This design was run with a modified .lib file in place of the original IHP SG13G2 PDK's. Gate delays, capacitances and power were changed (see the excerpt below), so these are not the results of the original IHP SG13G2. The PDK's .lef, .gds and wire RC files are unchanged.

`src/rtl/ssd_scan.sv`:
```
// Multiplexed seven-segment scanner: hex decode, decimal point, blank, blink and
// leading-zero suppression, with display data double-buffered at frame boundaries.
module ssd_scan #(
   parameter int DIGITS         = 4,
   parameter int SCAN_DIV       = 50000,
   parameter int BLINK_FRAMES   = 125,
   parameter int BIT_ACTIVE_LOW = 1,
   parameter int SEG_ACTIVE_LOW = 1
) (
   input  logic                clk,
   input  logic                rst,
   input  logic [4*DIGITS-1:0] value,
   input  logic [DIGITS-1:0]   dp_in,
   input  logic [DIGITS-1:0]   blank_in,
   input  logic [DIGITS-1:0]   blink_in,
   input  logic                lzs_en,
   input  logic                load,
   output logic [DIGITS-1:0]   bit_o,
   output logic [6:0]          seg,
   output logic                dp,
   output logic                frame_done
);
   localparam int CW = (SCAN_DIV > 1) ? $clog2(SCAN_DIV) : 1;
   localparam int IW = (DIGITS > 1) ? $clog2(DIGITS) : 1;
   localparam int FW = (BLINK_FRAMES > 1) ? $clog2(BLINK_FRAMES) : 1;
   localparam logic [CW-1:0]     CNT_MAX = CW'(SCAN_DIV - 1);
   localparam logic [IW-1:0]     IDX_MAX = IW'(DIGITS - 1);
   localparam logic [FW-1:0]     FRM_MAX = FW'(BLINK_FRAMES - 1);
   localparam logic [DIGITS-1:0] BIT_OFF = {DIGITS{BIT_ACTIVE_LOW != 0}};
   localparam logic [6:0]        SEG_OFF = {7{SEG_ACTIVE_LOW != 0}};

   typedef struct packed {
      logic [4*DIGITS-1:0] val;
      logic [DIGITS-1:0]   dp;
      logic [DIGITS-1:0]   blank;
      logic [DIGITS-1:0]   blink;
   } disp_t;

   logic [CW-1:0]     cnt_q, cnt_d;
   logic [IW-1:0]     idx_q, idx_d;
   logic [FW-1:0]     frm_q, frm_d;
   logic              phase_q, phase_d;
   logic              pend_q, pend_d;
   disp_t             pnd_q, pnd_d;
   disp_t             shd_q, shd_d;
   logic [DIGITS-1:0] bit_q, bit_d;
   logic [6:0]        seg_q, seg_d;
   logic              dp_q, dp_d;
   logic              fd_q, fd_d;
   logic              tick, wrap, dark, zero_run;
   logic [DIGITS-1:0] lz;
   logic [3:0]        nib;

   function automatic logic [6:0] hex7(input logic [3:0] n);
      case (n)
         4'h0: hex7 = 7'h3F;  4'h1: hex7 = 7'h06;  4'h2: hex7 = 7'h5B;  4'h3: hex7 = 7'h4F;
         4'h4: hex7 = 7'h66;  4'h5: hex7 = 7'h6D;  4'h6: hex7 = 7'h7D;  4'h7: hex7 = 7'h07;
         4'h8: hex7 = 7'h7F;  4'h9: hex7 = 7'h6F;  4'hA: hex7 = 7'h77;  4'hB: hex7 = 7'h7C;
         4'hC: hex7 = 7'h39;  4'hD: hex7 = 7'h5E;  4'hE: hex7 = 7'h79;  default: hex7 = 7'h71;
      endcase
   endfunction

   assign tick = (cnt_q == CNT_MAX);
   assign wrap = tick && (idx_q == IDX_MAX);

   always_comb begin
      cnt_d   = tick ? '0 : cnt_q + 1'b1;
      idx_d   = idx_q;
      frm_d   = frm_q;
      phase_d = phase_q;
      pnd_d   = pnd_q;
      pend_d  = pend_q;
      shd_d   = shd_q;
      if (tick) idx_d = wrap ? '0 : idx_q + 1'b1;
      if (wrap) begin
         if (frm_q == FRM_MAX) begin
            frm_d   = '0;
            phase_d = ~phase_q;
         end else begin
            frm_d = frm_q + 1'b1;
         end
      end
      // Swap uses the data pending before this edge; a coincident load re-arms pend.
      if (wrap && pend_q) begin
         shd_d  = pnd_q;
         pend_d = 1'b0;
      end
      if (load) begin
         pnd_d.val   = value;
         pnd_d.dp    = dp_in;
         pnd_d.blank = blank_in;
         pnd_d.blink = blink_in;
         pend_d      = 1'b1;
      end
   end

   // lz[i]: this nibble and every higher one are zero; digit 0 never qualifies.
   always_comb begin
      zero_run = 1'b1;
      lz       = '0;
      for (int i = DIGITS - 1; i >= 0; i--) begin
         zero_run = zero_run && (shd_d.val[4*i +: 4] == 4'h0);
         lz[i]    = zero_run && (i != 0);
      end
   end

   // Outputs are built from next-state values so they land together with idx.
   always_comb begin
      nib   = shd_d.val[4*idx_d +: 4];
      dark  = shd_d.blank[idx_d] | (shd_d.blink[idx_d] & phase_d) | (lzs_en & lz[idx_d]);
      bit_d = bit_q;
      seg_d = seg_q;
      dp_d  = dp_q;
      fd_d  = wrap;
      if (tick) begin
         bit_d = BIT_OFF ^ (DIGITS'(1) << idx_d);
         seg_d = SEG_OFF ^ (dark ? 7'h00 : hex7(nib));
         dp_d  = SEG_OFF[0] ^ (shd_d.dp[idx_d] & ~dark);
      end
   end

   always_ff @(posedge clk or negedge rst) begin
      if (!rst) begin
         cnt_q   <= '0;
         idx_q   <= '0;
         frm_q   <= '0;
         phase_q <= 1'b0;
         pend_q  <= 1'b0;
         pnd_q   <= '0;
         shd_q   <= '0;
         bit_q   <= BIT_OFF;
         seg_q   <= SEG_OFF;
         dp_q    <= SEG_OFF[0];
         fd_q    <= 1'b0;
      end else begin
         cnt_q   <= cnt_d;
         idx_q   <= idx_d;
         frm_q   <= frm_d;
         phase_q <= phase_d;
         pend_q  <= pend_d;
         pnd_q   <= pnd_d;
         shd_q   <= shd_d;
         bit_q   <= bit_d;
         seg_q   <= seg_d;
         dp_q    <= dp_d;
         fd_q    <= fd_d;
      end
   end

   assign bit_o      = bit_q;
   assign seg        = seg_q;
   assign dp         = dp_q;
   assign frame_done = fd_q;
endmodule
```
`config.mk`:
```
export PLATFORM = ihp-sg13g2
export DESIGN_NAME = ssd_scan
export DESIGN_NICKNAME = d
export VERILOG_FILES = /design/src/rtl/ssd_scan.sv
export SDC_FILE = /design/constraint.sdc
export NUM_CORES = 1
export LEC_CHECK = 0
export BUFFER_PORTS_ARGS = -buffer_cell sg13g2_buf_2
export CAP_MARGIN = 25
export CELL_PAD_IN_SITES_DETAIL_PLACEMENT = 1
export CELL_PAD_IN_SITES_GLOBAL_PLACEMENT = 1
export CORE_ASPECT_RATIO = 1.25
export CORE_UTILIZATION = 40
export CTS_CLUSTER_DIAMETER = 120
export CTS_CLUSTER_SIZE = 6
export DETAILED_ROUTE_END_ITERATION = 10
export LIB_FILES = /design/modified/sg13g2_stdcell_typ_1p20V_25C.lib
export PLACE_DENSITY_LB_ADDON = 0.08
export SKIP_CTS_REPAIR_TIMING = 1
export SLEW_MARGIN = 30
export SYNTH_ARGS = -nofsm -noshare
export SYNTH_HDL_FRONTEND = slang
export SYNTH_SLANG_ARGS = --single-unit
```
`constraint.sdc`:
```
create_clock -name clk -period 2.32 [get_ports clk]
set_clock_uncertainty 0.2 [all_clocks]
set_input_delay 0.116 -clock clk [delete_from_list [all_inputs] [get_ports clk]]
set_output_delay 0.116 -clock clk [all_outputs]
set_load 0.01 [all_outputs]
```
`ihp-sg13g2_excerpts/config.mk`:
```
# Excerpt of ihp-sg13g2/config.mk
# The design's config.mk overrides what is set with ?=.
export DONT_USE_CELLS += \
sg13g2_lgcp_1 \
sg13g2_sighold \
sg13g2_slgcp_1 \
sg13g2_dfrbp_2
export MIN_ROUTING_LAYER    ?= Metal2
export MAX_ROUTING_LAYER    ?= Metal5
```
`ihp-sg13g2_excerpts/tech.lef`:
```
# Excerpt of ihp-sg13g2/lef/sg13g2_tech.lef
LAYER Metal1
  TYPE ROUTING ;
  DIRECTION HORIZONTAL ;
  PITCH 0.42 ;
  WIDTH 0.16 ;
END Metal1
LAYER Metal2
  TYPE ROUTING ;
  DIRECTION VERTICAL ;
  PITCH 0.48 ;
  WIDTH 0.20 ;
END Metal2
LAYER Metal3
  TYPE ROUTING ;
  DIRECTION HORIZONTAL ;
  PITCH 0.42 ;
  WIDTH 0.20 ;
END Metal3
LAYER Metal4
  TYPE ROUTING ;
  DIRECTION VERTICAL ;
  PITCH 0.48 ;
  WIDTH 0.20 ;
END Metal4
LAYER Metal5
  TYPE ROUTING ;
  DIRECTION HORIZONTAL ;
  PITCH 0.42 ;
  WIDTH 0.20 ;
END Metal5
# Excerpt of ihp-sg13g2/lef/sg13g2_stdcell.lef
SITE CoreSite
  CLASS CORE ;
  SIZE 0.48 BY 3.78 ;
END CoreSite
```
`ihp-sg13g2_excerpts/setRC.tcl`:
```
# Excerpt of ihp-sg13g2/setRC.tcl
# kohm/um and pF/um, for estimates until the routed wires are extracted.
set_layer_rc -layer Metal2 -resistance 2.53519E-03 -capacitance 1.69121E-04
set_layer_rc -layer Metal3 -resistance 1.54329E-03 -capacitance 1.82832E-04
set_layer_rc -layer Metal4 -resistance 6.31424E-04 -capacitance 1.66454E-04
set_layer_rc -layer Metal5 -resistance 6.84051E-04 -capacitance 8.57431E-05
set_wire_rc -signal -resistance 2.07259E-03 -capacitance 1.73072E-04
set_wire_rc -clock -resistance 2.48603E-03 -capacitance 1.44812E-04
```
`ihp-sg13g2_excerpts/modified/cells.lib`:
```
/* Modified .lib (not the original IHP SG13G2 values) */
/* An excerpt, not the whole library; the values are the modified ones that the flow read. Cells:
   for some kinds of gate, the type with the most instances after synthesis of run 1. Some cells of
   the worst setup path after layout of run 1 are included. Delay tables are given for some arcs of
   that path, cut to the rows and columns near its slews and loads. Where several tables fit an
   arc's edges, the slowest sets its delay; tables that set no delay on this path are left out.
   Further tables are examples, with their first few index points only. Other cells, attributes and
   tables are omitted. */
/* /design/modified/sg13g2_stdcell_typ_1p20V_25C.lib (modified) */
library (sg13g2_stdcell_typ_1p20V_25C) {
  delay_model : table_lookup;
  capacitive_load_unit (1,pf);
  leakage_power_unit : "1pW";
  time_unit : "1ns";
  voltage_unit : "1V";
  input_threshold_pct_fall : 50;
  input_threshold_pct_rise : 50;
  nom_voltage : 1.2;
  output_threshold_pct_fall : 50;
  output_threshold_pct_rise : 50;
  slew_lower_threshold_pct_fall : 20;
  slew_lower_threshold_pct_rise : 20;
  slew_upper_threshold_pct_fall : 80;
  slew_upper_threshold_pct_rise : 80;
  power_lut_template (POWER_7x7ds1) {
    variable_1 : input_transition_time;
    variable_2 : total_output_net_capacitance;
  }
  lu_table_template (TIMING_DELAY_7x7ds1) {
    variable_1 : input_net_transition;
    variable_2 : total_output_net_capacitance;
  }
  power_lut_template (passive_POWER_7x1ds1) {
    variable_1 : input_transition_time;
  }
  cell (sg13g2_a21o_1) {
    area : 12.7008;
    pin (X) {
      direction : "output";
      function : "((A1*A2)+B1)";
      max_capacitance : 0.3;
      timing () {
        related_pin : "A1";
        timing_sense : positive_unate;
        timing_type : combinational;
        when : "!B1";
        cell_rise (TIMING_DELAY_7x7ds1) {
          index_1 ("0.0966, 0.174");
          index_2 ("0.001, 0.0234, 0.039");
          values ( \
            "0.0769844, 0.123723, 0.152758", \
            "0.0937642, 0.141244, 0.170301" \
          );
        }
      }
    }
    pin (A1) {
      direction : "input";
      capacitance : 0.00279911;
    }
    pin (A2) {
      direction : "input";
      capacitance : 0.00289156;
    }
    pin (B1) {
      direction : "input";
      capacitance : 0.00271058;
    }
  }
  cell (sg13g2_a21oi_1) {
    area : 9.072;
    cell_leakage_power : 152.254;
    pin (Y) {
      direction : "output";
      function : "!((A1*A2)+B1)";
      max_capacitance : 0.3;
    }
    pin (A1) {
      direction : "input";
      capacitance : 0.00310434;
    }
    pin (A2) {
      direction : "input";
      capacitance : 0.00314097;
    }
    pin (B1) {
      direction : "input";
      capacitance : 0.00296464;
    }
  }
  cell (sg13g2_a22oi_1) {
    area : 10.8486;
    pin (Y) {
      direction : "output";
      function : "!((A1*A2)+(B1*B2))";
      max_capacitance : 0.3;
      timing () {
        related_pin : "A2";
        timing_sense : negative_unate;
        timing_type : combinational;
        when : "(A1 * B1)";
        cell_rise (TIMING_DELAY_7x7ds1) {
          index_1 ("0.174, 0.3294");
          index_2 ("0.001, 0.0234");
          values ( \
            "0.0727624, 0.167843", \
            "0.0894742, 0.200857" \
          );
        }
      }
    }
    pin (A1) {
      direction : "input";
      capacitance : 0.00319672;
    }
    pin (A2) {
      direction : "input";
      capacitance : 0.00318856;
    }
    pin (B1) {
      direction : "input";
      capacitance : 0.00312901;
    }
    pin (B2) {
      direction : "input";
      capacitance : 0.00310585;
    }
  }
  cell (sg13g2_and4_1) {
    area : 14.5152;
    cell_leakage_power : 232.421;
    pin (X) {
      direction : "output";
      function : "(A*B*C*D)";
      max_capacitance : 0.3;
      timing () {
        related_pin : "A";
        timing_sense : positive_unate;
        timing_type : combinational;
        cell_rise (TIMING_DELAY_7x7ds1) {
          index_1 ("0.0186, 0.0966");
          index_2 ("0.0234, 0.039, 0.0648");
          values ( \
            "0.186817, 0.230107, 0.298994", \
            "0.216042, 0.259255, 0.328171" \
          );
        }
      }
      timing () {
        related_pin : "C";
        timing_sense : positive_unate;
        timing_type : combinational;
        cell_rise (TIMING_DELAY_7x7ds1) {
          index_1 ("0.0186, 0.0966, 0.174");
          index_2 ("0.001, 0.0234, 0.039");
          values ( \
            "0.128893, 0.207947, 0.250811", \
            "0.155786, 0.235115, 0.278282", \
            "0.176283, 0.256702, 0.299986" \
          );
        }
      }
    }
    pin (A) {
      direction : "input";
      capacitance : 0.0021091;
    }
    pin (B) {
      direction : "input";
      capacitance : 0.00222125;
    }
    pin (C) {
      direction : "input";
      capacitance : 0.00221716;
    }
    pin (D) {
      direction : "input";
      capacitance : 0.00222424;
    }
  }
  cell (sg13g2_buf_1) {
    area : 7.2576;
    cell_leakage_power : 109.214;
    pin (X) {
      direction : "output";
      function : "A";
      max_capacitance : 0.3;
      timing () {
        related_pin : "A";
        timing_sense : positive_unate;
        timing_type : combinational;
        cell_rise (TIMING_DELAY_7x7ds1) {
          index_1 ("0.0186, 0.0966, 0.174");
          index_2 ("0.001, 0.0234");
          values ( \
            "0.0437368, 0.101477", \
            "0.0730174, 0.131321", \
            "0.0913334, 0.150286" \
          );
        }
      }
    }
    pin (A) {
      direction : "input";
      capacitance : 0.00237656;
    }
  }
  cell (sg13g2_dfrbpq_1) {
    area : 48.9888;
    cell_leakage_power : 464.57;
    pin (Q) {
      direction : "output";
      function : "IQ";
      max_capacitance : 0.3;
      timing () {
        related_pin : "CLK";
        timing_sense : non_unate;
        timing_type : rising_edge;
        cell_rise (TIMING_DELAY_7x7ds1) {
          index_1 ("0.0186, 0.0966");
          index_2 ("0.001, 0.0234");
          values ( \
            "0.14537, 0.206047", \
            "0.180311, 0.241523" \
          );
        }
      }
    }
    pin (CLK) {
      direction : "input";
      capacitance : 0.00221574;
      internal_power () {
        rise_power (passive_POWER_7x1ds1) {
          index_1 ("0.0186, 0.0966");
          values ( \
            "0.00950025, 0.00916803" \
          );
        }
      }
    }
    pin (D) {
      direction : "input";
      capacitance : 0.0011357;
    }
    pin (RESET_B) {
      direction : "input";
      capacitance : 0.00406933;
    }
    ff (IQ,IQN) {
      clear : "RESET_B'";
      clocked_on : "CLK";
      next_state : "D";
    }
  }
  cell (sg13g2_inv_1) {
    area : 5.4432;
    cell_leakage_power : 68.0435;
    pin (Y) {
      direction : "output";
      function : "!(A)";
      max_capacitance : 0.3;
      timing () {
        related_pin : "A";
        timing_sense : negative_unate;
        timing_type : combinational;
        cell_rise (TIMING_DELAY_7x7ds1) {
          index_1 ("0.0186, 0.0966, 0.174");
          index_2 ("0.001, 0.0234, 0.039");
          values ( \
            "0.0191252, 0.0789541, 0.119167", \
            "0.0370451, 0.118462, 0.160278", \
            "0.0459971, 0.149758, 0.19645" \
          );
        }
      }
    }
    pin (A) {
      direction : "input";
      capacitance : 0.00235131;
    }
  }
  cell (sg13g2_mux2_1) {
    area : 18.144;
    cell_leakage_power : 305.46;
    pin (X) {
      direction : "output";
      function : "(!S*A0)+(S*A1)";
      max_capacitance : 0.3;
      timing () {
        related_pin : "A0";
        timing_sense : positive_unate;
        timing_type : combinational;
        cell_rise (TIMING_DELAY_7x7ds1) {
          index_1 ("0.0186, 0.0966");
          index_2 ("0.001, 0.0234");
          values ( \
            "0.0474351, 0.0898365", \
            "0.068758, 0.111359" \
          );
        }
      }
      internal_power () {
        related_pin : "S";
        rise_power (POWER_7x7ds1) {
          index_1 ("0.0186, 0.0966");
          index_2 ("0.001, 0.0234, 0.039");
          values ( \
            "0.00707988, 0.00737675, 0.0073982", \
            "0.00700864, 0.00729045, 0.007336" \
          );
        }
      }
    }
    pin (A0) {
      direction : "input";
      capacitance : 0.00244688;
    }
    pin (A1) {
      direction : "input";
      capacitance : 0.00253846;
    }
    pin (S) {
      direction : "input";
      capacitance : 0.00444427;
    }
  }
  cell (sg13g2_nand2_1) {
    area : 7.2576;
    cell_leakage_power : 116.994;
    pin (Y) {
      direction : "output";
      function : "!(A*B)";
      max_capacitance : 0.3;
    }
    pin (A) {
      direction : "input";
      capacitance : 0.00225103;
    }
    pin (B) {
      direction : "input";
      capacitance : 0.00232293;
    }
  }
  cell (sg13g2_nand4_1) {
    area : 10.8864;
    pin (Y) {
      direction : "output";
      function : "!(A*B*C*D)";
      max_capacitance : 0.3;
      timing () {
        related_pin : "D";
        timing_sense : negative_unate;
        timing_type : combinational;
        cell_fall (TIMING_DELAY_7x7ds1) {
          index_1 ("0.0966, 0.174");
          index_2 ("0.001, 0.0234");
          values ( \
            "0.0815955, 0.217489", \
            "0.094875, 0.235077" \
          );
        }
      }
    }
    pin (A) {
      direction : "input";
      capacitance : 0.0022394;
    }
    pin (B) {
      direction : "input";
      capacitance : 0.00234807;
    }
    pin (C) {
      direction : "input";
      capacitance : 0.00236267;
    }
    pin (D) {
      direction : "input";
      capacitance : 0.00233949;
    }
  }
  cell (sg13g2_nor2_1) {
    area : 7.2576;
    cell_leakage_power : 104.484;
    pin (Y) {
      direction : "output";
      function : "!(A+B)";
      max_capacitance : 0.3;
      timing () {
        related_pin : "A";
        timing_sense : negative_unate;
        timing_type : combinational;
        cell_rise (TIMING_DELAY_7x7ds1) {
          index_1 ("0.0186, 0.0966, 0.174");
          index_2 ("0.001, 0.0234, 0.039");
          values ( \
            "0.0276856, 0.114125, 0.173379", \
            "0.043303, 0.134666, 0.19412", \
            "0.0517889, 0.152589, 0.212801" \
          );
        }
      }
    }
    pin (A) {
      direction : "input";
      capacitance : 0.00234132;
    }
    pin (B) {
      direction : "input";
      capacitance : 0.00224768;
    }
  }
  cell (sg13g2_o21ai_1) {
    area : 9.072;
    cell_leakage_power : 172.23;
    pin (Y) {
      direction : "output";
      function : "!((A1+A2)*B1)";
      max_capacitance : 0.3;
      timing () {
        related_pin : "A1";
        timing_sense : negative_unate;
        timing_type : combinational;
        cell_rise (TIMING_DELAY_7x7ds1) {
          index_1 ("0.0186, 0.0966");
          index_2 ("0.001, 0.0234");
          values ( \
            "0.0588205, 0.196792", \
            "0.0839065, 0.225308" \
          );
        }
      }
    }
    pin (A1) {
      direction : "input";
      capacitance : 0.00256238;
    }
    pin (A2) {
      direction : "input";
      capacitance : 0.00253886;
    }
    pin (B1) {
      direction : "input";
      capacitance : 0.00243932;
    }
  }
  cell (sg13g2_or4_1) {
    area : 14.5152;
    cell_leakage_power : 134.038;
    pin (X) {
      direction : "output";
      function : "(A+B+C+D)";
      max_capacitance : 0.3;
      timing () {
        related_pin : "A";
        timing_sense : positive_unate;
        timing_type : combinational;
        cell_rise (TIMING_DELAY_7x7ds1) {
          index_1 ("0.0186, 0.0966");
          index_2 ("0.001, 0.0234, 0.039");
          values ( \
            "0.043232, 0.0878022, 0.116081", \
            "0.0708032, 0.115276, 0.143564" \
          );
        }
      }
    }
    pin (A) {
      direction : "input";
      capacitance : 0.00274312;
    }
    pin (B) {
      direction : "input";
      capacitance : 0.00264698;
    }
    pin (C) {
      direction : "input";
      capacitance : 0.00261225;
    }
    pin (D) {
      direction : "input";
      capacitance : 0.00252523;
    }
  }
  cell (sg13g2_xnor2_1) {
    area : 14.5152;
    cell_leakage_power : 225.93;
    pin (Y) {
      direction : "output";
      function : "!(A^B)";
      max_capacitance : 0.3;
      timing () {
        related_pin : "A";
        timing_sense : non_unate;
        timing_type : combinational;
        cell_rise (TIMING_DELAY_7x7ds1) {
          index_1 ("0.0186, 0.0966, 0.174");
          index_2 ("0.001, 0.0234, 0.039");
          values ( \
            "0.0516763, 0.177094, 0.26253", \
            "0.0778409, 0.207654, 0.293435", \
            "0.0940948, 0.234049, 0.320571" \
          );
        }
      }
      internal_power () {
        related_pin : "B";
        rise_power (POWER_7x7ds1) {
          index_1 ("0.0186, 0.0966");
          index_2 ("0.001, 0.0234");
          values ( \
            "0.00787511, 0.00784238", \
            "0.0075413, 0.00769737" \
          );
        }
      }
    }
    pin (A) {
      direction : "input";
      capacitance : 0.00427256;
    }
    pin (B) {
      direction : "input";
      capacitance : 0.00386712;
    }
  }
}
```
(results with the modified .lib)
# --- Cells and area after synthesis of run 1, for the excerpt's cell types ---
synth_cell_usage:
  columns: ["cell", "n", "area_um2"]
  rows:
  - ["dfrbpq_1", 96, 4702.9]
  - ["mux2_1", 65, 1179.4]
  - ["nand2_1", 24, 174.2]
  - ["inv_1", 24, 130.6]
  - ["nor2_1", 23, 166.9]
  - ["xnor2_1", 20, 290.3]
  - ["o21ai_1", 20, 181.4]
  - ["buf_1", 19, 137.9]
  - ["a21oi_1", 18, 163.3]
  - ["a21o_1", 13, 165.1]
  - ["and4_1", 11, 159.7]
  - ["a22oi_1", 7, 75.9]
  - ["or4_1", 5, 72.6]
  - ["nand4_1", 5, 54.4]
  - ["other types (18)", 100, 1168.5]
  - ["total", 450, 8823.2]

# --- Cell delays on the worst setup path of the routed design of run 1 ---
# Extracted parasitics: loads include the wires, and delays are computed at the effective capacitance, not at the whole load.
layout_path_start:
  kind: "flip-flop to flip-flop"
  launch_clock_arrival_ns: 0.2573
layout_arcs:
  columns: ["cell", "pins", "edge_in_out", "wire_delay_in_ns", "input_transition_ns", "load_pF", "cell_delay_ns"]
  rows:
  - ["dfrbpq_1", "CLK->Q", "rise->rise", 0.0000, 0.0238, 0.0141, 0.1831]
  - ["and4_1", "C->X", "rise->rise", 0.0001, 0.0611, 0.0295, 0.2392]
  - ["and4_1", "C->X", "rise->rise", 0.0004, 0.1296, 0.0316, 0.2665]
  - ["nand4_1", "D->Y", "rise->fall", 0.0006, 0.1374, 0.0220, 0.2183]
  - ["a22oi_1", "A2->Y", "fall->rise", 0.0002, 0.2091, 0.0126, 0.1275]
  - ["a21oi_1", "A1->Y", "rise->fall", 0.0001, 0.0958, 0.0038, 0.0539]
  - ["o21ai_1", "A1->Y", "fall->rise", 0.0000, 0.0360, 0.0067, 0.0999]
  - ["and4_1", "A->X", "rise->rise", 0.0001, 0.0880, 0.0347, 0.2436]
  - ["a21o_1", "A1->X", "rise->rise", 0.0009, 0.1495, 0.0025, 0.0916]
layout_path_end:
  arrival_ns: 1.7834
  required_time_ns: 2.2737
  slack_ns: 0.4903

(results with the modified .lib)
==> results_dict.tcl, run 1 <==
set metrics [dict create \
    io_pins 45 \
    final_nets 589 \
    slowest_delay_ns 0.27 \
    grt-ovfl-total 0 \
    io_buffers 44 \
    drive_gt1_frac 0.1207 \
    coreArea_mm2 0.02153 \
    drv_fanout 1 \
    r2r_setup_slack_ns 0.49 \
    clkTransAtPathRegs_ns 0.02 \
    start_util 0.4098 \
    endpoint "seg[3]" \
    cp-end-kind "flop" \
    ant_nets 0 \
    routedWlPerCell_um 28.58 \
    dp_hpwl_um 12100 \
    vdd_ir_drop_max_mv 4.733 \
    clkLatencyLatePin_ns 0.26 \
    fin_hold_ws_ns 0.04356 \
    crit_chain "and4_1, and4_1, nand4_1, a22oi_1, a21oi_1, o21ai_1, and4_1, a21o_1" \
    area_delta_synth_final_pct 19.45 \
    drc 0 \
    hold_viol_final 0 \
    fill_cells 1358 \
    yosysWarningCount 1 \
    timing.rr.end "seg[3]" \
    grt_usage 0.06561 \
    clk_path_buf_depth 2 \
    cp_num_cells 8 \
    cp-startpoint "cnt_q[2]" \
    yosysSeqAreaShare 0.5330 \
    worst_pin_slew_ns 0.2886 \
    outcome "finished, violations left" \
    globalplace.congestion 0.4886 \
    p_leak_nw 1031 \
    die_w_um 167.8 \
    die_h_um 201.1 \
    r2r-start "cnt_q[2]" \
    final_cells 555 \
    violations "max-fanout violations" \
    slew_headroom 0.8849 \
    tap_cells 0 \
    yosysTopAreaCellShare 0.5330 \
    path_delay_family "simple AND/OR/NAND/NOR gates" \
    synth_seq_cells 96 \
    finalSetupViolations 0 \
    clockRootBuffer "buf_8" \
    grt_max_degree 17 \
    grt_pass1_vias 3787 \
    place_inst 502 \
    grt_setup_unrepaired "false" \
    die-area_mm2 0.03374 \
    via_per_inst 6.315 \
    synthDistinctLibCells 32 \
    crit_required_ns 2.27 \
    crit_buf_inv 0 \
    cp.arrival_ns 1.78 \
    max_freq_ghz 0.5465 \
    cpMostUsedCell "and4_1" \
    drt-pass1-iter-count 4 \
    synth_fp_nets 482 \
    final.setup.tns_ns 0 \
    pre_cts_slack_ns 0.4761 \
    worstRegToRegCells 8 \
    seq_area_mm2 0.004703 \
    cts_buffers 17 \
    setup_ws_ns 0.4903 \
    powerDensity_mw_per_mm2 304.6 \
    max-cap-violations 0 \
    vias 3505 \
    min_period_over_period 0.7887 \
    rows 43 \
    grt_pass1_wl_um 24880 \
    hold_class "flop to flop" \
    cp-start-kind "flop" \
    antenna_found_initial 0 \
    path_class "flop to flop" \
    ctsHtreeMaxLevel 4 \
    avgSynthCellArea_um2 19.61 \
    path_max_fanout 8 \
    synth_top_cell_by_area "dfrbpq_1" \
    syn_area_mm2 0.008823 \
    synthCells 450 \
    cts_tree "done" \
    clkSinkCount 96 \
    cp_slowest_cell "and4_1" \
    synth_area_leaders "dfrbpq_1 53%, mux2_1 13%, xnor2_1 3.3%" \
    n_antenna_cell 0 \
    drt_iter0_markers 127 \
    multiInputGateArea_mm2 0.003680 \
    routed_wl_um 15860 \
    period_minus_slack_ns 1.830 \
    drv_slew 0 \
]
-- state kept, by name (all words and copies together), names as in the netlist, 2 cells and up --
signal and cells:
idx_q 2, bit_o 4, frm_q 7, pnd_q 28, seg 7, cnt_q 16, shd_q 28
-- worst reg2reg max path, delay by kind of cell, from the launching register on --
kind,cells,stage delay (ns)
and+or+nand+nor,4,0.97
AOI/OAI and AO/OA,4,0.37
DFF,1,0.18
-- layout by cell type (no fill, tap or decap), types with 7 or more instances in the layout --
cell,instances
nor3_1,7
o21ai_1,20
and4_1,11
nand2_1,24
nor2_1,23
mux2_1,65
buf_16,16
a22oi_1,7
dlygate4sd3_1,36
nand3_1,12
nand2b_1,18
a21oi_1,18
and2_1,8
dfrbpq_1,96
nor2b_1,8
buf_1,40
a21o_1,13
buf_2,44
inv_1,24
nor4_1,11
xnor2_1,20
-- area by class of cell --
cell class | instances | area share
flip-flops and latches | 96 | 0.4462
multi-input cells | 298 | 0.3491
clock buffers | 17 | 0.07110
inverters | 24 | 0.01239
repair buffers | 120 | 0.1212
-- cells by family after synthesis --
kind of cell / count (synthesis) / synth area share
and+or+nand+nor: 148 / 0.1645
DFF: 96 / 0.5330
muxes: 68 / 0.1466
AOI/OAI and AO/OA: 60 / 0.06968
buffers and inverters: 56 / 0.04997
xor gates and xnor gates: 22 / 0.03619
-- report_power, final --
| part | switching (mW) | total, mW | internal, mW |
|---|---|---|---|
| Clock | 0.444 | 1.13 | 0.688 |
| Combinational | 0.0403 | 0.103 | 0.0625 |
| Sequential | 0.0174 | 1.97 | 1.96 |
| Total | 0.502 | 3.21 | 2.71 |
-- worst min-delay path by stage --
stage,slack (ns),startpoint,endpoint,depth (start not counted)
finish,0.04,bit_o[1],bit_o[1],2
global route,0.06,bit_o[1],bit_o[1],2
CTS,-0.23,value[11],pnd_q[23],2
detailed placement,0.04,bit_o[1],bit_o[1],2
global placement,0.04,bit_o[1],bit_o[1],2
floorplan,0.005,rst,bit_o[0],0
-- cell usage after synthesis, drive strengths merged --
master and number:
nand3b 1, nor2b 8, and3 4, mux2 65
nand2 25, xnor2 20, nor3 8, nand4 5
nand2b 18, nor2 23, dfrbpq 96, xor2 2
inv 24, mux4 3, and4 11, buf 32
a22oi 7, or2 5, or4 5, nand3 12
a21o 13, nor4 15, o21ai 20, a221oi 2
and2 8, a21oi 18
-- metrics by stage --
| stage | util | cell area (um2) | power (mW) |
|---|---|---|---|
| CTS | 0.4622 | 9952 | 3.215 |
| global route | 0.4895 | 10540 | 3.307 |
| floorplan | - | 8823 | 2.014 |
| global placement | 0.4274 | 9203 | 2.060 |
| detailed placement | 0.4274 | 9203 | 2.063 |
| finish | 0.4895 | 10540 | 3.210 |
-- routing by layer --
metal | global-route usage | routed length (um)
Metal2 | 0.1684 | 8853
Metal3 | 0.1022 | 6848
Metal4 | 0 | 160
Metal5 | 0 | 0
Note: power is estimated with default switching activity, not from simulation.
==> run 2, diff against run 1 <==
- ABC_AREA: unset -> 1
- clock period: 2.32 -> 1.7 ns (I/O delays scaled with it)
(results with the modified .lib)
==> results_dict.tcl, run 2 <==
set metrics [dict create \
    outcome "finished, violations left" \
    violations "negative hold slack, max-fanout violations" \
    grt_max_degree 17 \
    mostFrequentLayoutCell "dfrbpq_1" \
    layout_common_cells "94 x dfrbpq_1, 87 x nand2_1, 81 x nor2_1, 61 x inv_1, 50 x buf_2" \
    crit_required_ns 1.65 \
    n_antenna_cell 0 \
    yosysSeqAreaShare 0.5531 \
    grt_pass1_wl_um 24080 \
    cp-end-kind "flop" \
    fill_cells 1353 \
    clockRootBuffer "buf_8" \
    powerDensity_mw_per_mm2 411.4 \
    drv_slew 0 \
    worst_pin_slew_ns 0.1855 \
    rows 42 \
    fin_util 0.5156 \
    synth.most_common_cell "dfrbpq_1" \
    cts_buffers 17 \
    synth_area_leaders "dfrbpq_1 55%, nor2_1 7.7%, nand2_1 7.6%" \
    clkSinkCount 96 \
    die-area_mm2 0.03275 \
    placed_cell_area_mm2 0.008969 \
    yosysTopAreaCellShare 0.5531 \
    synth_ff_type "dfrbpq_1" \
    slew_headroom 0.9260 \
    ant_nets 0 \
    yosysWarningCount 1 \
    syn_area_mm2 0.008502 \
    ctsHtreeMaxLevel 4 \
    vdd_ir_drop_max_mv 10.26 \
    drive_gt1_frac 0.1930 \
    routedWlPerCell_um 23.80 \
    cts_tree "done" \
    io_buffers 44 \
    avgSynthCellArea_um2 16.38 \
    fin_hold_ws_ns -0.003027 \
    vias 3649 \
    cp-start-kind "flop" \
    final_nets 692 \
    hold_viol_final 1 \
    grt-ovfl-total 0 \
    start_util 0.4117 \
    area_delta_synth_final_pct 25.22 \
    die_h_um 198 \
    finalSetupViolations 0 \
    max_freq_ghz 0.6521 \
    path_max_fanout 7 \
    drc 0 \
    tap_cells 0 \
    synthSimpleGateAreaFrac 0.2646 \
    reg.largest.list "pnd_q (28), shd_q (28), cnt_q (16)" \
    cp.arrival_ns 1.48 \
    max-cap-violations 0 \
    synth_top_cell_by_area "dfrbpq_1" \
    final_cells 658 \
    finalPower_mw 4.380 \
    yosys-top-cells-count "96 x dfrbpq_1, 90 x nor2_1, 89 x nand2_1" \
    routed_wl_um 15660 \
    drv_fanout 1 \
    p_leak_nw 916.0 \
    grt_usage 0.06488 \
    via_per_inst 5.546 \
    clkTransAtPathRegs_ns 0.02 \
    place_inst 585 \
    synth_compound_area_frac 0.03691 \
    hold_class "primary input to flop" \
    globalplace.congestion 0.4781 \
    fin_area_mm2 0.01065 \
    drt_iter0_markers 124 \
    synth_xor_area_frac 0.01366 \
    period_minus_slack_ns 1.533 \
    clk_path_buf_depth 2 \
    min_period_over_period 0.9020 \
    synth_comb_area_leader "simple AND/OR/NAND/NOR gates" \
    synthDistinctLibCells 30 \
    path_class "flop to flop" \
    clkLatencyLatePin_ns 0.26 \
    synth_fp_nets 551 \
    antenna_found_initial 0 \
    io_pins 45 \
    die_w_um 165.4 \
    grt_pass1_vias 3797 \
    coreArea_mm2 0.02065 \
    synthCells 519 \
    synth_seq_cells 96 \
    dp_hpwl_um 11700 \
    synth_mux_area_frac 0.06189 \
    drt-pass1-iter-count 4 \
]
[run 2: cell count changes after synthesis, moves of 14 or more]
cell and change:
nand2_1 +65, nand2_2 +15, buf_1 -14, xnor2_1 -15
nor2b_1 +19, nand2b_1 -16, inv_1 +37, nor2_1 +67
mux2_1 -36
[run 2: logic make-up after synthesis]
family | count (synthesis)
xor gates and xnor gates | 8
DFF | 96
and+or+nand+nor | 272
muxes | 29
AOI/OAI and AO/OA | 34
buffers and inverters | 80
[run 2: worst max-delay path, cell delays in order (launching register included)]
cell      delay (ns)
dfrbpq_1        0.18
nor2_1          0.06
nand2_1         0.05
nor2_2          0.04
nand4_1         0.12
nor3_2          0.11
buf_8           0.10
buf_4           0.09
nor2b_1         0.03
nor2_2          0.04
nor2_1          0.02
nor2_1          0.05
nand2_2         0.08
o21ai_1         0.12
nor2_1          0.04
nor2b_2         0.03
nand2_2         0.03
nand2_2         0.02
[run 2: final timing paths]
path                          start  cells after the start         to  slack (ns)
min in group asynchronous       rst                      2  shd_q[18]        0.19
setup / recovery           cnt_q[5]                     17     seg[3]        0.17
hold / removal               lzs_en                      8     seg[2]      -0.003
max in group asynchronous       rst                      4   cnt_q[7]        0.69
setup reg to reg           cnt_q[5]                     17     seg[3]        0.17
hold reg to reg            frm_q[6]                      2   frm_q[6]        0.04
[run 2: cell type report]
cell class | instances | area, um2 | share of cell area
Sequential cell | 96 | 4707 | 0.4421
Multi-Input combinational cell | 343 | 3259 | 0.3061
Timing Repair Buffer | 135 | 1553 | 0.1459
Clock buffer | 17 | 749.3 | 0.07038
Inverter | 67 | 379.2 | 0.03562
[run 2: report_power, final]
part           total, mW  internal, mW  switching [mW]
Combinational      0.166         0.103          0.0632
Sequential          2.66          2.64          0.0203
Clock               1.55         0.940           0.610
[run 2: stage by stage]
step	setup TNS [ns]	setup slack [ns]	hold WS [ns]
floorplan	0	0.3050	-0.03447
global route	-0.02086	-0.007530	0.02542
finish	0	0.1665	-0.003027
detailed placement	0	0.1009	0.02322
CTS	0	0.08005	-0.2558
global placement	0	0.1288	0.01826
[run 2: metal layers]
layer	track usage	up-vias	wire [um]
Metal5	0	-	0
Metal1	-	1969	-
Metal2	0.1599	1639	8723
Metal4	0	0	291
Metal3	0.1044	41	6643
==> run 3, diff against run 2 <==
- ABC_AREA: 1 -> unset
- clock period: 1.7 -> 1.6 ns (I/O delays scaled with it)
(results with the modified .lib)
==> results_dict.tcl, run 3 (synthesis results as in run 1) <==
set metrics [dict create \
    violations "max-fanout violations, negative setup slack" \
    min_from "bit_o[1]" \
    clkLatencyLatePin_ns 0.27 \
    dp_hpwl_um 12440 \
    routed_wl_um 16600 \
    die_w_um 167.8 \
    crit_required_ns 1.57 \
    grt_pass1_wl_um 25200 \
    clk_path_buf_depth 2 \
    grt_setup_unrepaired "true" \
    final_cells 633 \
    drv_slew 0 \
    routedWlPerCell_um 26.22 \
    slew_headroom 0.9167 \
    powerDensity_mw_per_mm2 418.8 \
    ctsHtreeMaxLevel 4 \
    die_h_um 201.1 \
    layout_common_cells "94 x dfrbpq_1, 80 x buf_1, 65 x mux2_1, 51 x buf_2, 46 x dlygate4sd3_1" \
    grt_usage 0.06579 \
    max-cap-violations 0 \
    tap_cells 0 \
    final_nets 652 \
    cts_buffers 17 \
    vdd_ir_drop_max_mv 40.67 \
    path_class "flop to flop" \
    io_buffers 44 \
    drt-pass1-iter-count 4 \
    cp.arrival_ns 1.60 \
    globalplace.congestion 0.4876 \
    ant_nets 0 \
    drc 0 \
    n_antenna_cell 0 \
    worst_pin_slew_ns 0.2088 \
    setup_ws_ns -0.03187 \
    via_per_inst 5.921 \
    period_minus_slack_ns 1.632 \
    fill_cells 1340 \
    die-area_mm2 0.03374 \
    cp-end-kind "flop" \
    max_freq_ghz 0.6128 \
    hold_viol_final 0 \
    cp-startpoint "cnt_q[3]" \
    clockRootBuffer "buf_8" \
    path_max_fanout 7 \
    clkSinkCount 96 \
    vias 3748 \
    hold_class "flop to flop" \
    pre_cts_slack_ns -0.04298 \
    rows 43 \
    cts_tree "done" \
    grt-ovfl-total 0 \
    drive_gt1_frac 0.1469 \
    mostFrequentLayoutCell "dfrbpq_1" \
    clkTransAtPathRegs_ns 0.03 \
    r2r-start "cnt_q[3]" \
    min_period_over_period 1.020 \
    p_leak_nw 956.1 \
    fin_util 0.5254 \
    outcome "finished, violations left" \
    reg.largest.list "pnd_q (28), shd_q (28), cnt_q (16)" \
    io_pins 45 \
    area_delta_synth_final_pct 28.23 \
    grt_pass1_vias 3930 \
    finalSetupViolations 1 \
    drv_fanout 1 \
    finalPower_mw 4.738 \
    place_inst 539 \
    cp-start-kind "flop" \
    coreArea_mm2 0.02153 \
    start_util 0.4098 \
    drt_iter0_markers 129 \
    grt_max_degree 17 \
    antenna_found_initial 0 \
]
==> run 3: worst max-delay path, stage by stage (launching register included) <==
cell and delay [ns]:
dfrbpq_1 0.17, and4_1 0.18, and4_1 0.16, nand4_1 0.10, buf_4 0.10, mux2_1 0.08, a21o_1 0.07, o21ai_1 0.10
and4_2 0.24, buf_1 0.08, a21o_1 0.06
==> run 3: area by class of cell <==
class | instances | area (um2) | share of cell area
Clock buffer | 17 | 749.3 | 0.06623
Inverter | 24 | 130.6 | 0.01155
Clock inverter | 15 | 81.65 | 0.007216
Sequential cell | 96 | 4707 | 0.4160
Multi-Input combinational cell | 298 | 3738 | 0.3303
Timing Repair Buffer | 183 | 1909 | 0.1687
==> run 3: final timing paths <==
path / end / slack (ns) / depth (start not counted)
setup / recovery: dp / -0.03 / 10
hold / removal: bit_o[1] / 0.05 / 2
setup reg to reg: dp / -0.03 / 10
hold reg to reg: bit_o[1] / 0.05 / 2
max in group asynchronous: shd_q[22] / 0.68 / 4
min in group asynchronous: pnd_q[0] / 0.11 / 2
==> run 3: per-stage QoR <==
stage	setup TNS (ns)	hold slack (ns)	cell area, um2
after detailed placement	-0.3316	0.02293	9546
after global routing	-0.6233	0.03306	11310
after floorplan	0	-0.03078	8825
after CTS	-0.6876	-0.2716	10380
after global placement	-0.05693	0.02173	9546
final	-0.03187	0.04656	11310
==> run 3: routing by layer <==
metal   vias to the layer above  wire, um  global-route usage
Metal5                        -         6                   0
Metal1                     2008         -                   -
Metal4                        4       154                   0
Metal2                     1706      9399              0.1662
Metal3                       30      7040              0.1045
==> run 3: report_power, final <==
part | internal [mW] | switching [mW]
Combinational | 0.109 | 0.0643
Sequential | 2.84 | 0.0255
Clock | 1.02 | 0.684
